## src/rtl/baopoco_adc_power_acc.sv

```systemverilog
// ADC power integrator: squares each demuxed sample, sums the lanes per clock and
// accumulates over a programmable number of valid clocks with saturation.
module baopoco_adc_power_acc #(
  parameter int N_SAMP = 4,
  parameter int SAMP_W = 8,
  parameter int ACC_W  = 32,
  parameter int CNT_W  = 32
) (
  input  logic                       user_clk,
  input  logic                       user_rst,
  input  logic [N_SAMP*SAMP_W-1:0]   adc_data,
  input  logic                       adc_valid,
  input  logic                       sync_in,
  input  logic [CNT_W-1:0]           acc_len,
  output logic [ACC_W-1:0]           sum_out,
  output logic                       sum_valid,
  output logic                       overflow,
  output logic [31:0]                dump_count
);

  localparam int SQ_W = 2*SAMP_W - 1;
  localparam int P2_W = SQ_W + $clog2(N_SAMP);

  typedef enum logic {IDLE, ACCUM} state_t;

  logic [SQ_W-1:0]  sq_d [N_SAMP];
  logic [SQ_W-1:0]  sq_q [N_SAMP];
  logic             v1_q, s1_q;
  logic [P2_W-1:0]  p2_d, p2_q;
  logic             v2_q, s2_q;

  state_t           state_q, state_d;
  logic [ACC_W-1:0] acc_q, acc_d;
  logic [CNT_W-1:0] cnt_q, cnt_d;
  logic [CNT_W-1:0] len_q, len_d;
  logic             sticky_q, sticky_d;
  logic [ACC_W-1:0] sum_q, sum_d;
  logic             sum_valid_q, sum_valid_d;
  logic             overflow_q, overflow_d;
  logic [31:0]      dump_count_q, dump_count_d;

  // The square of a SAMP_W-bit signed value always fits in 2*SAMP_W-1 bits.
  for (genvar gi = 0; gi < N_SAMP; gi++) begin : g_sq
    logic signed [SAMP_W-1:0] samp;
    assign samp     = adc_data[gi*SAMP_W +: SAMP_W];
    assign sq_d[gi] = SQ_W'(samp * samp);
  end

  always_comb begin
    p2_d = '0;
    for (int i = 0; i < N_SAMP; i++) begin
      p2_d = p2_d + P2_W'(sq_q[i]);
    end
  end

  always_ff @(posedge user_clk) begin
    if (user_rst) begin
      v1_q <= 1'b0;
      s1_q <= 1'b0;
      v2_q <= 1'b0;
      s2_q <= 1'b0;
      p2_q <= '0;
      for (int i = 0; i < N_SAMP; i++) sq_q[i] <= '0;
    end else begin
      v1_q <= adc_valid;
      s1_q <= sync_in;
      v2_q <= v1_q;
      s2_q <= s1_q;
      p2_q <= p2_d;
      for (int i = 0; i < N_SAMP; i++) sq_q[i] <= sq_d[i];
    end
  end

  logic               active;
  logic [ACC_W-1:0]   base_acc;
  logic [CNT_W-1:0]   base_cnt;
  logic               base_sticky;
  logic [CNT_W-1:0]   len_new, len_eff;
  logic [ACC_W:0]     sum_ext;
  logic               sat_now;
  logic [ACC_W-1:0]   acc_add;
  logic               dump;

  // A sync discards the partial integration; its coincident sample starts the new one.
  always_comb begin
    active      = s2_q || (state_q == ACCUM);
    base_acc    = s2_q ? '0 : acc_q;
    base_cnt    = s2_q ? '0 : cnt_q;
    base_sticky = s2_q ? 1'b0 : sticky_q;
    len_new     = (acc_len == '0) ? CNT_W'(1) : acc_len;
    len_eff     = (base_cnt == '0) ? len_new : len_q;
    sum_ext     = {1'b0, base_acc} + (ACC_W+1)'(p2_q);
    sat_now     = sum_ext[ACC_W];
    acc_add     = sat_now ? '1 : sum_ext[ACC_W-1:0];
    dump        = active && v2_q && (base_cnt == len_eff - CNT_W'(1));

    state_d      = state_q;
    acc_d        = acc_q;
    cnt_d        = cnt_q;
    len_d        = len_q;
    sticky_d     = sticky_q;
    sum_d        = sum_q;
    sum_valid_d  = 1'b0;
    overflow_d   = overflow_q;
    dump_count_d = dump_count_q;

    if (s2_q) begin
      state_d  = ACCUM;
      acc_d    = '0;
      cnt_d    = '0;
      sticky_d = 1'b0;
    end

    if (active && v2_q) begin
      if (base_cnt == '0) len_d = len_new;
      if (dump) begin
        sum_d        = acc_add;
        overflow_d   = base_sticky | sat_now;
        sum_valid_d  = 1'b1;
        dump_count_d = dump_count_q + 32'd1;
        acc_d        = '0;
        cnt_d        = '0;
        sticky_d     = 1'b0;
      end else begin
        acc_d    = acc_add;
        cnt_d    = base_cnt + CNT_W'(1);
        sticky_d = base_sticky | sat_now;
      end
    end
  end

  always_ff @(posedge user_clk) begin
    if (user_rst) begin
      state_q      <= IDLE;
      acc_q        <= '0;
      cnt_q        <= '0;
      len_q        <= CNT_W'(1);
      sticky_q     <= 1'b0;
      sum_q        <= '0;
      sum_valid_q  <= 1'b0;
      overflow_q   <= 1'b0;
      dump_count_q <= '0;
    end else begin
      state_q      <= state_d;
      acc_q        <= acc_d;
      cnt_q        <= cnt_d;
      len_q        <= len_d;
      sticky_q     <= sticky_d;
      sum_q        <= sum_d;
      sum_valid_q  <= sum_valid_d;
      overflow_q   <= overflow_d;
      dump_count_q <= dump_count_d;
    end
  end

  assign sum_out    = sum_q;
  assign sum_valid  = sum_valid_q;
  assign overflow   = overflow_q;
  assign dump_count = dump_count_q;

endmodule

```

## config.mk

```make
export PLATFORM = asap7
export DESIGN_NAME = baopoco_adc_power_acc
export DESIGN_NICKNAME = d
export VERILOG_FILES = /design/src/rtl/baopoco_adc_power_acc.sv
export SDC_FILE = /design/constraint.sdc
export NUM_CORES = 1
export LEC_CHECK = 0
export BUFFER_PORTS_ARGS = -buffer_cell BUFx4_ASAP7_75t_R
export CAP_MARGIN = 15
export CORE_MARGIN = 0.75
export CORE_UTILIZATION = 55
export CORNER = TC
export DETAILED_ROUTE_END_ITERATION = 8
export GPL_TIMING_DRIVEN = 1
export PLACE_DENSITY = 0.86
export SYNTH_ARGS = -nofsm -noshare
export SYNTH_HDL_FRONTEND = slang
export SYNTH_SLANG_ARGS = --single-unit
export TNS_END_PERCENT = 20
```

## constraint.sdc

```tcl
# times in ps, capacitances in fF
create_clock -name user_clk -period 1340 [get_ports user_clk]
set_input_delay 268 -clock user_clk [delete_from_list [all_inputs] [get_ports user_clk]]
set_output_delay 268 -clock user_clk [all_outputs]
set_load 5 [all_outputs]
```

## Word level (Yosys, flattened, before mapping)

Memory sizes are Yosys's and may differ from the RTL's.
Cells that the tools add are included.

| word-level totals | value |
|---|---|
| register bits | 185 |
| RAM bits | 60 |
| output and inout port bits | 66 |
| word-level logic and storage cells | 60 |
| memories kept | 1 |

Memories:

| memory | words | bits a word | read ports | clocked after Yosys merged registers in | wr ports | line | text |
|---|---|---|---|---|---|---|---|
| sq_q | 4 | 15 | 4 | 0 | 4 | 27 | `logic [SQ_W-1:0] sq_q [N_SAMP];` |

| operators by class | value |
|---|---|
| add/sub/neg operators | 7 |
| $mul | 4 |
| equality and inequality tests | 1 |
| multiplexer cells | 20 |
| bitwise logic cells | 6 |
| reduce and logical (&&, ||, !) cells | 7 |

Operators with widths:

| operator | number |
|---|---|
| 32-bit two-way mux | 9 |
| 32-bit by 1-bit adder with 32-bit output, second input constant | 2 |
| 32-bit logical NOT | 2 |
| 8-bit by 8-bit multiplier with 15-bit output | 4 |
| 15-bit two-way mux | 4 |
| 32-bit by 17-bit adder with 33-bit output | 1 |
| 32-bit equality test | 1 |
| 32-bit by 1-bit subtractor with 32-bit output, second input constant | 1 |
| 16-bit by 15-bit adder with 17-bit output | 1 |
| 17-bit by 15-bit adder with 17-bit output | 1 |
| 15-bit by 15-bit adder with 16-bit output | 1 |
| 1-bit two-way mux | 7 |
| 1-bit bitwise OR | 5 |
| 1-bit logical AND | 2 |
| 2-bit AND reduction | 1 |
| 2-bit OR reduction | 1 |
| 1-bit logical OR | 1 |
| 1-bit NOT | 1 |

## Logic depth before layout (Yosys ltp)

Gate-level depths: netlist of run 1.

| depth | value |
|---|---|
| word-level depth | 8 |
| gate-level depth with buffers | 24 |

## Least setup slack after synthesis of run 1

Ideal clock, no wire load.

| path | value |
|---|---|
| path kind | in2reg |
| from | in adc_data[18] |
| to | mem sq_q[2][13] (netlist bit) |
| setup time | 17.2 ps |
| arrival | 867.1 ps |
| required time | 1322.8 ps |
| setup slack | 455.8 ps |
| cell stages on the path | 18 |
| cells stage by stage | BUFx2 > AND2x2 > INVx1 > FAx1 > FAx1 > INVx1 > FAx1 > INVx1 > FAx1 > FAx1 > INVx1 > MAJx2 > MAJx2 > MAJx2 > MAJx2 > XOR2x2 > XNOR2x2 > AND2x2 |

RTL lines:

| element | line | text |
|---|---|---|
| from (decl) | 11 | `input logic [N_SAMP*SAMP_W-1:0] adc_data,` |
| to (decl) | 27 |  |

## Worst setup path in the final report of run 1

| path | value |
|---|---|
| from | reg cnt_q[16] |
| to | reg acc_q[30] |

| on the way | value |
|---|---|
| word-level cells in the longest chain between the ends | 8 |

RTL lines:

| element | line | text |
|---|---|---|
| from (decl) | 34 | `logic [CNT_W-1:0] cnt_q, cnt_d;` |
| from (signal assigned) | 146 | `cnt_q <= cnt_d;` |
| 32-bit two-way mux (*) | n/a |  |
| 32-bit logical NOT | 91 | `len_eff = (base_cnt == '0) ? len_new : len_q;` |
| 32-bit two-way mux | n/a |  |
| 32-bit by 1-bit subtractor with 32-bit output | 95 | `dump = active && v2_q && (base_cnt == len_eff - CNT_W'(1));` |
| 32-bit equality test (*) | 95 |  |
| 1-bit logical AND (*) | 95 |  |
| 32-bit two-way mux (*) | 116 | `if (dump) begin` |
| 32-bit two-way mux (*) | 114 | `if (active && v2_q) begin` |
| to (signal assigned) | 135 | `acc_q <= '0;` |
| to (signal assigned) | 145 | `acc_q <= acc_d;` |
| to (decl) | 33 | `logic [ACC_W-1:0] acc_q, acc_d;` |

Every way passes the cells marked *; elsewhere a longest branch is shown, timed or not.
A chain may end at the register's enable or synchronous reset.

==> metrics.yaml, run 1 <==
clocking:
  clock_latency_ps: 84
  post_cts_resize_count: 0
  cts_hold_buf: 0
  path_clk_slew_ps: 18
  cts.sinks: 241
  cts_root_buf: "BUFx8"
  cts_buffer_depth: 3
  numCtsBuffers: 15
  cts_setup_buffers: 0
  ctsHtreeMaxLevel: 1
  cts_tree: "built"
floorplanning:
  initial_core_util_pct: 55.8
  die_h_um: 25.3
  fp.dieW_um: 25.3
  design.core.area_um2: 558
  io-pin-count: 134
  row_count: 87
  dieArea_um2: 640
global_route:
  grt_pass1_vias: 20400
  use_m4_pct: 1.80
  grt_max_degree: 99
  grt-ovfl-total: 0
  use_m2_pct: 24.8
  grt_first_pass_wirelength_um: 9800
  grtUsagem3_pct: 25.6
  grt_busiest_layer: "M3"
  grt_usage_pct: 11.3
power:
  leakagePower_nw: 292
  power_density_nw_per_um2: 2980
  ir_worst_vdd_v: 0.00190
  total_power_w: 0.000965
critical_path:
  start_kind: "flop"
  cp_common_cell: "AND4x1"
  crit_arrival_ps: 967
  cp-end-kind: "flop"
  crit_type: "reg -> reg"
  crit_slowest_cell: "AND4x2"
  cpPeakStageDelay_ps: 95
  worst-path-max-fanout: 77
  path_cells: "AND4x1 -> AND5x1 -> AO21x1 -> BUFx3 -> NAND2x1 -> OA21x2 -> OR4x1 -> XNOR2x2 -> AND4x1 -> AND4x1 -> AND4x2 -> BUFx6f -> OR3x1 -> INVx1 -> AO32x1"
  critPathRequiredTime_ps: 1412
timing:
  report.final.setup_viol: 0
  finClkSkew_ps: 8.37
  period_minus_slack_ps: 895
  post-route-period-util_pct: 66.8
  hold_ws_ps: 41.4
  slew_headroom_pct: 17.3
  tns_ps: 0
  worstMarginPinSlew_ps: 265
  finalMaxSlewViolations: 0
  rsz0062_at_grt: "no"
  hold_viol: 0
  fmax_ghz: 1.12
synth:
  syn_avg_cell_area_um2: 0.120
  ys.flop_type: "DFFHQNx1"
  synth_top_area_share_pct: 22.6
  synth_area_leaders: "DFFHQNx1 (23%), XNOR2x2 (9.3%), FAx1 (8.5%)"
  synthCells: 2588
  synth_area_um2: 311
  yosys_register_bits: 241
  synth_warnings: 1
  synth_top_area_cell: "DFFHQNx1"
  async_flop_share_pct: 0
  ys_types: 53
  ys_seq_area_share_pct: 22.6
route:
  first_pass_iters: 4
  drc: 0
  avgViaCountPerCell: 7.76
  wl_um: 6060
  initialDrtViolationCount: 493
  ant_nets: 0
  wl_per_cell_um: 2.18
  via_count: 21600
place:
  gp_congestion: 0.580
  hpwlAfterDp_um: 4660
  dpl_cell_area_um2: 319
  io_buffers: 133
cells_and_area:
  final_util_pct: 58.1
  finalInstanceArea_um2: 324
  drive_gt1_share_pct: 38.2
  antennaDiodeCount: 0
  area_delta_synth_final_pct: 4.19
  fin_nets: 2800
outcome:
  status: "complete, no violations"
run:
  maxCapViolCount: 0
hold_path:
  hp-class: "reg -> reg"
==> power by group <==
| part | internal, W | switching [W] |
|---|---|---|
| sequential | 0.000251 | 0.0000139 |
| clock | 0.0000756 | 0.0000734 |
| combinational | 0.000309 | 0.000243 |
==> final timing paths <==
kind | start | slack [ps] | endpoint | cells after the start
max | cnt_q[16] | 445 | acc_q[30] | 15
min | s1_q | 41 | s2_q | 1
max reg2reg | cnt_q[16] | 445 | acc_q[30] | 15
min reg2reg | s1_q | 41 | s2_q | 1
==> kinds of logic after synthesis <==
kind of cell,share of synthesized area [%]
flops,22.6
compound gates,16.7
simple gates,25.3
xor+xnor,13.5
fa+ha+maj,12.4
buf+inv,9.45
other cells,0.0141
==> metrics by stage <==
step,std cells,worst slack [ps]
global placement,2760,415
detailed placement,2760,405
global route,2782,429
finish,2782,445
CTS,2782,472
floorplan,2589,456
==> registers in the layout, summed over array words and instances (netlist names) <==
register	flops
sq_q	56
acc_q	32
cnt_q	32
dump_count	32
len_q	32
sum_out	32
p2_q	17
overflow	1
s1_q	1
s2_q	1
state_q	1
sticky_q	1
sum_valid	1
v1_q	1
v2_q	1
==> cells in the mapped netlist, types with 3 or more instances <==
cell and number:
OR3x1 91, AO221x1 6, NAND2x1 138, BUFx2 121
AND3x1 103, AO32x1 14, MAJx2 93, INVx1 398
AND2x2 229, AND5x1 8, AND4x1 40, XOR2x2 79
OR5x1 13, AO21x1 127, NOR3x1 7, AO22x1 9
NAND3x1 8, BUFx6f 12, AND5x2 3, AOI21x1 45
OAI22x1 27, AO222x2 3, OA211x2 80, FAx1 129
AOI211x1 13, AOI22x1 5, XNOR2x2 181, OA21x2 79
OR4x1 51, BUFx3 12, NOR2x1 99, OR2x2 61
DFFHQNx1 241, OAI21x1 37, OA31x2 3
==> worst max-delay path, delay by kind of cell, from the launching register on <==
kind            cells  cell delay, ps
compound gates      3             107
xor+xnor            1              37
buf+inv             3             134
flops               1              79
simple gates        8             459
==> routing by layer <==
metal	share of wire [%]	routed length, um
M2	34	2070
M3	54	3300
M4	8.8	535
M5	2.6	159
M6	0	0
M7	0	0
==> cell usage in the layout, fill, tap and decap left out, drive strengths merged, types with 79 or more instances in the layout <==
master | Yosys | final
OA21 | 79 | 79
XNOR2 | 183 | 183
AO21 | 128 | 128
AND3 | 104 | 104
FA | 129 | 129
NOR2 | 100 | 100
XOR2 | 79 | 79
MAJ | 93 | 93
NAND2 | 138 | 138
INV | 398 | 398
DFFHQN | 241 | 241
AND2 | 230 | 230
OA211 | 80 | 80
BUF | 147 | 165
OR3 | 91 | 91
==> final cells by class <==
type	count	area, um2
Fill cell	2680	234
Multi-Input combinational cell	1801	212
Sequential cell	241	70.3
Inverter	398	17.5
Timing Repair Buffer	144	14.6
Tap cell	174	5.07
Clock buffer	21	4.90
Clock inverter	1	0.350
Tie cell	2	0.0875
Note: power is estimated with default switching activity, not from simulation.
==> run 2, diff against run 1 <==
--- a/config.mk
+++ b/config.mk
@@ -12,7 +12,7 @@
 export CORNER = TC
 export DETAILED_ROUTE_END_ITERATION = 8
 export GPL_TIMING_DRIVEN = 1
-export PLACE_DENSITY = 0.86
+export PLACE_DENSITY = 0.89
 export SYNTH_ARGS = -nofsm -noshare
 export SYNTH_HDL_FRONTEND = slang
 export SYNTH_SLANG_ARGS = --single-unit
==> constraint.sdc (replaced) <==
# times in ps, capacitances in fF
create_clock -name user_clk -period 750 [get_ports user_clk]
set_input_delay 150 -clock user_clk [delete_from_list [all_inputs] [get_ports user_clk]]
set_output_delay 150 -clock user_clk [all_outputs]
set_load 5 [all_outputs]
==> metrics.yaml, run 2 (same netlist as run 1, synthesis figures left out) <==
critical_path:
  crit_type: "reg -> reg"
  rr_worst_depth: 14
  critPathRequiredTime_ps: 825
  worst-path-max-fanout: 37
  start_kind: "flop"
  crit_arrival_ps: 784
  cp-end-kind: "flop"
route:
  drc: 0
  initialDrtViolationCount: 430
  wl_um: 6000
  wl_per_cell_um: 2.11
  via_count: 22000
  avgViaCountPerCell: 7.72
  first_pass_iters: 4
  ant_nets: 0
clocking:
  cts_root_buf: "BUFx8"
  ctsHtreeMaxLevel: 1
  cts_tree: "built"
  cts.sinks: 241
  clock_latency_ps: 85
  path_clk_slew_ps: 18
  cts_buffer_depth: 3
  cts_hold_buf: 0
  numCtsBuffers: 15
floorplanning:
  initial_core_util_pct: 55.8
  fp.dieW_um: 25.3
  dieArea_um2: 640
  row_count: 87
  die_h_um: 25.3
  design.core.area_um2: 558
  io-pin-count: 134
timing:
  rsz0062_at_grt: "no"
  fmax_ghz: 1.41
  report.final.setup_viol: 0
  finalMaxSlewViolations: 0
  post-route-period-util_pct: 94.6
  slew_headroom_pct: 32.2
  worstMarginPinSlew_ps: 217
  period_minus_slack_ps: 709
  fin_ws_ps: 40.7
  hold_viol: 0
  tns_ps: 0
  hold_ws_ps: 48.1
  finClkSkew_ps: 8.25
run:
  maxCapViolCount: 0
cells_and_area:
  fillers: 2598
  fin_nets: 2861
  drive_gt1_share_pct: 39.8
  final_cells: 2846
  largest_register_ffs: 56
  layout_commonest_cell: "INVx1"
  area_delta_synth_final_pct: 6.35
  max_flop_register: "sq_q"
  antennaDiodeCount: 0
  layout_common_cells: "INVx1 (396), DFFHQNx1 (240), AND2x2 (229)"
place:
  place_inst: 2821
  hpwlAfterDp_um: 4700
  place_ws_ps: -30.3
  io_buffers: 133
  gp_congestion: 0.587
outcome:
  status: "complete, no violations"
global_route:
  grt_first_pass_wirelength_um: 9770
  grt_usage_pct: 11.2
  grt_max_degree: 91
  grt_pass1_vias: 20800
  grt-ovfl-total: 0
power:
  power_density_nw_per_um2: 5380
  leakagePower_nw: 303
  total_power_w: 0.00178
  ir_worst_vdd_v: 0.00332
hold_path:
  hp-class: "reg -> reg"
  whs_path_depth: 1
[run 2: layer usage]
metal / vias up / wire length, um / GRT usage [%]
M7: - / 0 / 0
M6: 0 / 0 / 0
M5: 0 / 132 / 1.84
M4: 167 / 530 / 1.16
M3: 1359 / 3250 / 25.7
M2: 12100 / 2090 / 24.9
M1: 8351 / - / -
[run 2: area by class of cell]
cell class	instances	area, um2	share of cell area, %
clock inverters	4	0.365	0.110
tie cells	2	0.0875	0.0264
clock buffers	21	5.85	1.77
inverters	398	17.5	5.28
flip-flops and latches	241	70.3	21.2
multi-input cells	1801	212	63.9
well taps	174	5.07	1.53
repair buffers	205	20.3	6.13
[run 2: final timing paths]
check | from | to | slack (ps)
setup / recovery | cnt_q[16] | cnt_q[24] | 41
hold / removal | s1_q | s2_q | 48
setup reg to reg | cnt_q[16] | cnt_q[24] | 41
hold reg to reg | s1_q | s2_q | 48
[run 2: where the power goes]
group          switching (W)  leakage (nW)  total [W]  internal [W]
clock network       0.000138          9.54   0.000306      0.000168
registers          0.0000249          53.4   0.000472      0.000447
logic               0.000436           240    0.00100      0.000565
[run 2: critical path: stages (launching register included)]
cell and delay (ps):
DFFHQNx1 79, AND4x1 40, AND5x1 47, AO21x1 24
BUFx6f 34, AND2x4 52, AOI21x1 34, OR4x1 62
XNOR2x2 37, AND4x1 31, AND4x1 29, AND4x2 55
BUFx3 45, NOR2x2 56, AND2x2 46
[run 2: what timing repair did]
| item | CTS | global route |
|---|---|---|
| resized for setup | 0 | 1 |
| endpoints found under the setup margin | 0 | 9 |
| setup buffers | 0 | 0 |
[run 2: per-stage QoR]
| stage | utilization (%) | instance area [um2] |
|---|---|---|
| floorplan | - | 312 |
| global placement | 58.2 | 325 |
| detailed placement | 58.2 | 325 |
| CTS | 59.3 | 331 |
| global route | 59.3 | 331 |
| finish | 59.3 | 331 |
==> run 3, diff against run 2 <==
--- a/config.mk
+++ b/config.mk
@@ -7,12 +7,14 @@
 export LEC_CHECK = 0
 export BUFFER_PORTS_ARGS = -buffer_cell BUFx4_ASAP7_75t_R
 export CAP_MARGIN = 15
+export CELL_PAD_IN_SITES_DETAIL_PLACEMENT = 0
+export CELL_PAD_IN_SITES_GLOBAL_PLACEMENT = 1
 export CORE_MARGIN = 0.75
-export CORE_UTILIZATION = 55
+export CORE_UTILIZATION = 45
 export CORNER = TC
 export DETAILED_ROUTE_END_ITERATION = 8
 export GPL_TIMING_DRIVEN = 1
-export PLACE_DENSITY = 0.89
+export PLACE_DENSITY = 0.91
 export SYNTH_ARGS = -nofsm -noshare
 export SYNTH_HDL_FRONTEND = slang
 export SYNTH_SLANG_ARGS = --single-unit
==> metrics.yaml, run 3 (same netlist as run 1, synthesis figures left out) <==
clocking:
  numCtsBuffers: 16
  path_clk_slew_ps: 16
  cts_root_buf: "BUFx8"
  clock_latency_ps: 87
  cts_hold_buf: 0
  cts_tree: "built"
  post_cts_resize_count: 0
  cts.sinks: 241
  ctsHtreeMaxLevel: 1
  cts_buffer_depth: 3
  cts_setup_buffers: 0
global_route:
  grt-ovfl-total: 0
  grt_pass1_vias: 20400
  grt_max_degree: 99
  grt_usage_pct: 9.57
  grt_first_pass_wirelength_um: 9960
power:
  swShare_pct: 33.3
  power_density_nw_per_um2: 5430
  p_seq_share_pct: 26.0
  p_clk_share_pct: 18.7
  ir_worst_vdd_v: 0.00321
  combPwrFrac_pct: 55.2
  leakagePower_nw: 305
  power.switching_w: 0.000605
  total_power_w: 0.00182
  internal_power_w: 0.00121
timing:
  worstMarginPinSlew_ps: 224
  finalMaxSlewViolations: 0
  hold_viol: 0
  period_minus_slack_ps: 699
  post-route-period-util_pct: 93.2
  fmax_ghz: 1.43
  report.final.setup_viol: 0
  finClkSkew_ps: 8.23
  rsz0062_at_grt: "no"
  slew_headroom_pct: 30.0
  hold_ws_ps: 42.8
floorplanning:
  initial_core_util_pct: 45.3
  die_h_um: 27.8
  dieArea_um2: 773
  fp.dieW_um: 27.8
  row_count: 97
  design.core.area_um2: 687
  io-pin-count: 134
run:
  maxCapViolCount: 0
place:
  hpwlAfterDp_um: 4760
  gp_congestion: 0.565
  io_buffers: 133
cells_and_area:
  multi_input_area_um2: 212
  seq_area_um2: 70.3
  area_delta_synth_final_pct: 7.43
  max_flop_register: "sq_q"
  largest_register_ffs: 56
  drive_gt1_share_pct: 39.8
  fillers: 3338
  fin_nets: 2862
  layout_common_cells: "INVx1 (396), DFFHQNx1 (240), AND2x2 (229)"
  layout_commonest_cell: "INVx1"
  antennaDiodeCount: 0
route:
  via_count: 21400
  wl_per_cell_um: 2.11
  avgViaCountPerCell: 7.32
  drc: 0
  first_pass_iters: 4
  wl_um: 6150
  ant_nets: 0
  initialDrtViolationCount: 502
critical_path:
  worst-path-max-fanout: 32
  cp-end-kind: "flop"
  crit_arrival_ps: 778
  start_kind: "flop"
  crit_type: "reg -> reg"
  critPathRequiredTime_ps: 829
outcome:
  status: "complete, no violations"
hold_path:
  hp-class: "reg -> reg"
-- run 3: changes by cell type in the layout (fill, tap and decap cells not counted), sizes merged --
cell	previous run	this run
BUF	226	229
-- run 3: per-stage QoR --
step	setup slack [ps]	setup TNS (ps)	instance area, um2	util (%)	cells
6_report	51.4	0	334	48.7	2918
5_1_grt	31.4	0	334	48.7	2918
3_3_place_gp	-22.8	-22.8	327	47.6	2890
2_1_floorplan	-2.90	-2.90	312	-	2589
3_5_place_dp	-30.0	-36.8	327	47.6	2890
4_1_cts	60.5	0	334	48.7	2918
-- run 3: layer usage --
layer	vias to the layer above	global-route usage, %	wire [um]
M1	8348	-	-
M2	11900	22.2	2320
M3	986	20.7	3210
M4	134	1.83	495
M5	0	1.38	124
M6	0	0	0
M7	-	0	0
-- run 3: power groups by stage --
stage | clock [W] | combinational, W | sequential (W)
after detailed placement | 0 | 0.00101 | 0.000486
after global placement | 0 | 0.000993 | 0.000485
after global routing | 0.000355 | 0.00105 | 0.000474
final | 0.000341 | 0.00100 | 0.000473
after CTS | 0.000344 | 0.00101 | 0.000473
after floorplan | 0 | 0.000923 | 0.000477
-- run 3: area by class of cell --
type,count,share of cell area [%]
well taps,243,2.12
clock buffers,24,2.04
multi-input cells,1801,63.3
tie cells,2,0.0262
flip-flops and latches,241,21.0
inverters,398,5.22
clock inverters,4,0.118
repair buffers,205,6.17
-- run 3: final timing paths --
check | cells past startpoint | to | slack [ps] | startpoint
setup / recovery | 15 | cnt_q[24] | 51 | cnt_q[15]
hold / removal | 1 | s2_q | 43 | s1_q
setup reg to reg | 15 | cnt_q[24] | 51 | cnt_q[15]
hold reg to reg | 1 | s2_q | 43 | s1_q
-- run 3: worst max-delay path, cell delays in order, from the launching register on --
cell	delay [ps]
DFFHQNx1	77
AND4x1	39
AND5x1	48
AO21x1	30
BUFx3	39
AND2x4	43
BUFx3	45
AO21x1	26
AND4x1	39
AO21x1	22
AND3x1	24
AND4x1	34
AND4x2	59
BUFx6f	44
NOR2x2	58
AND2x2	48
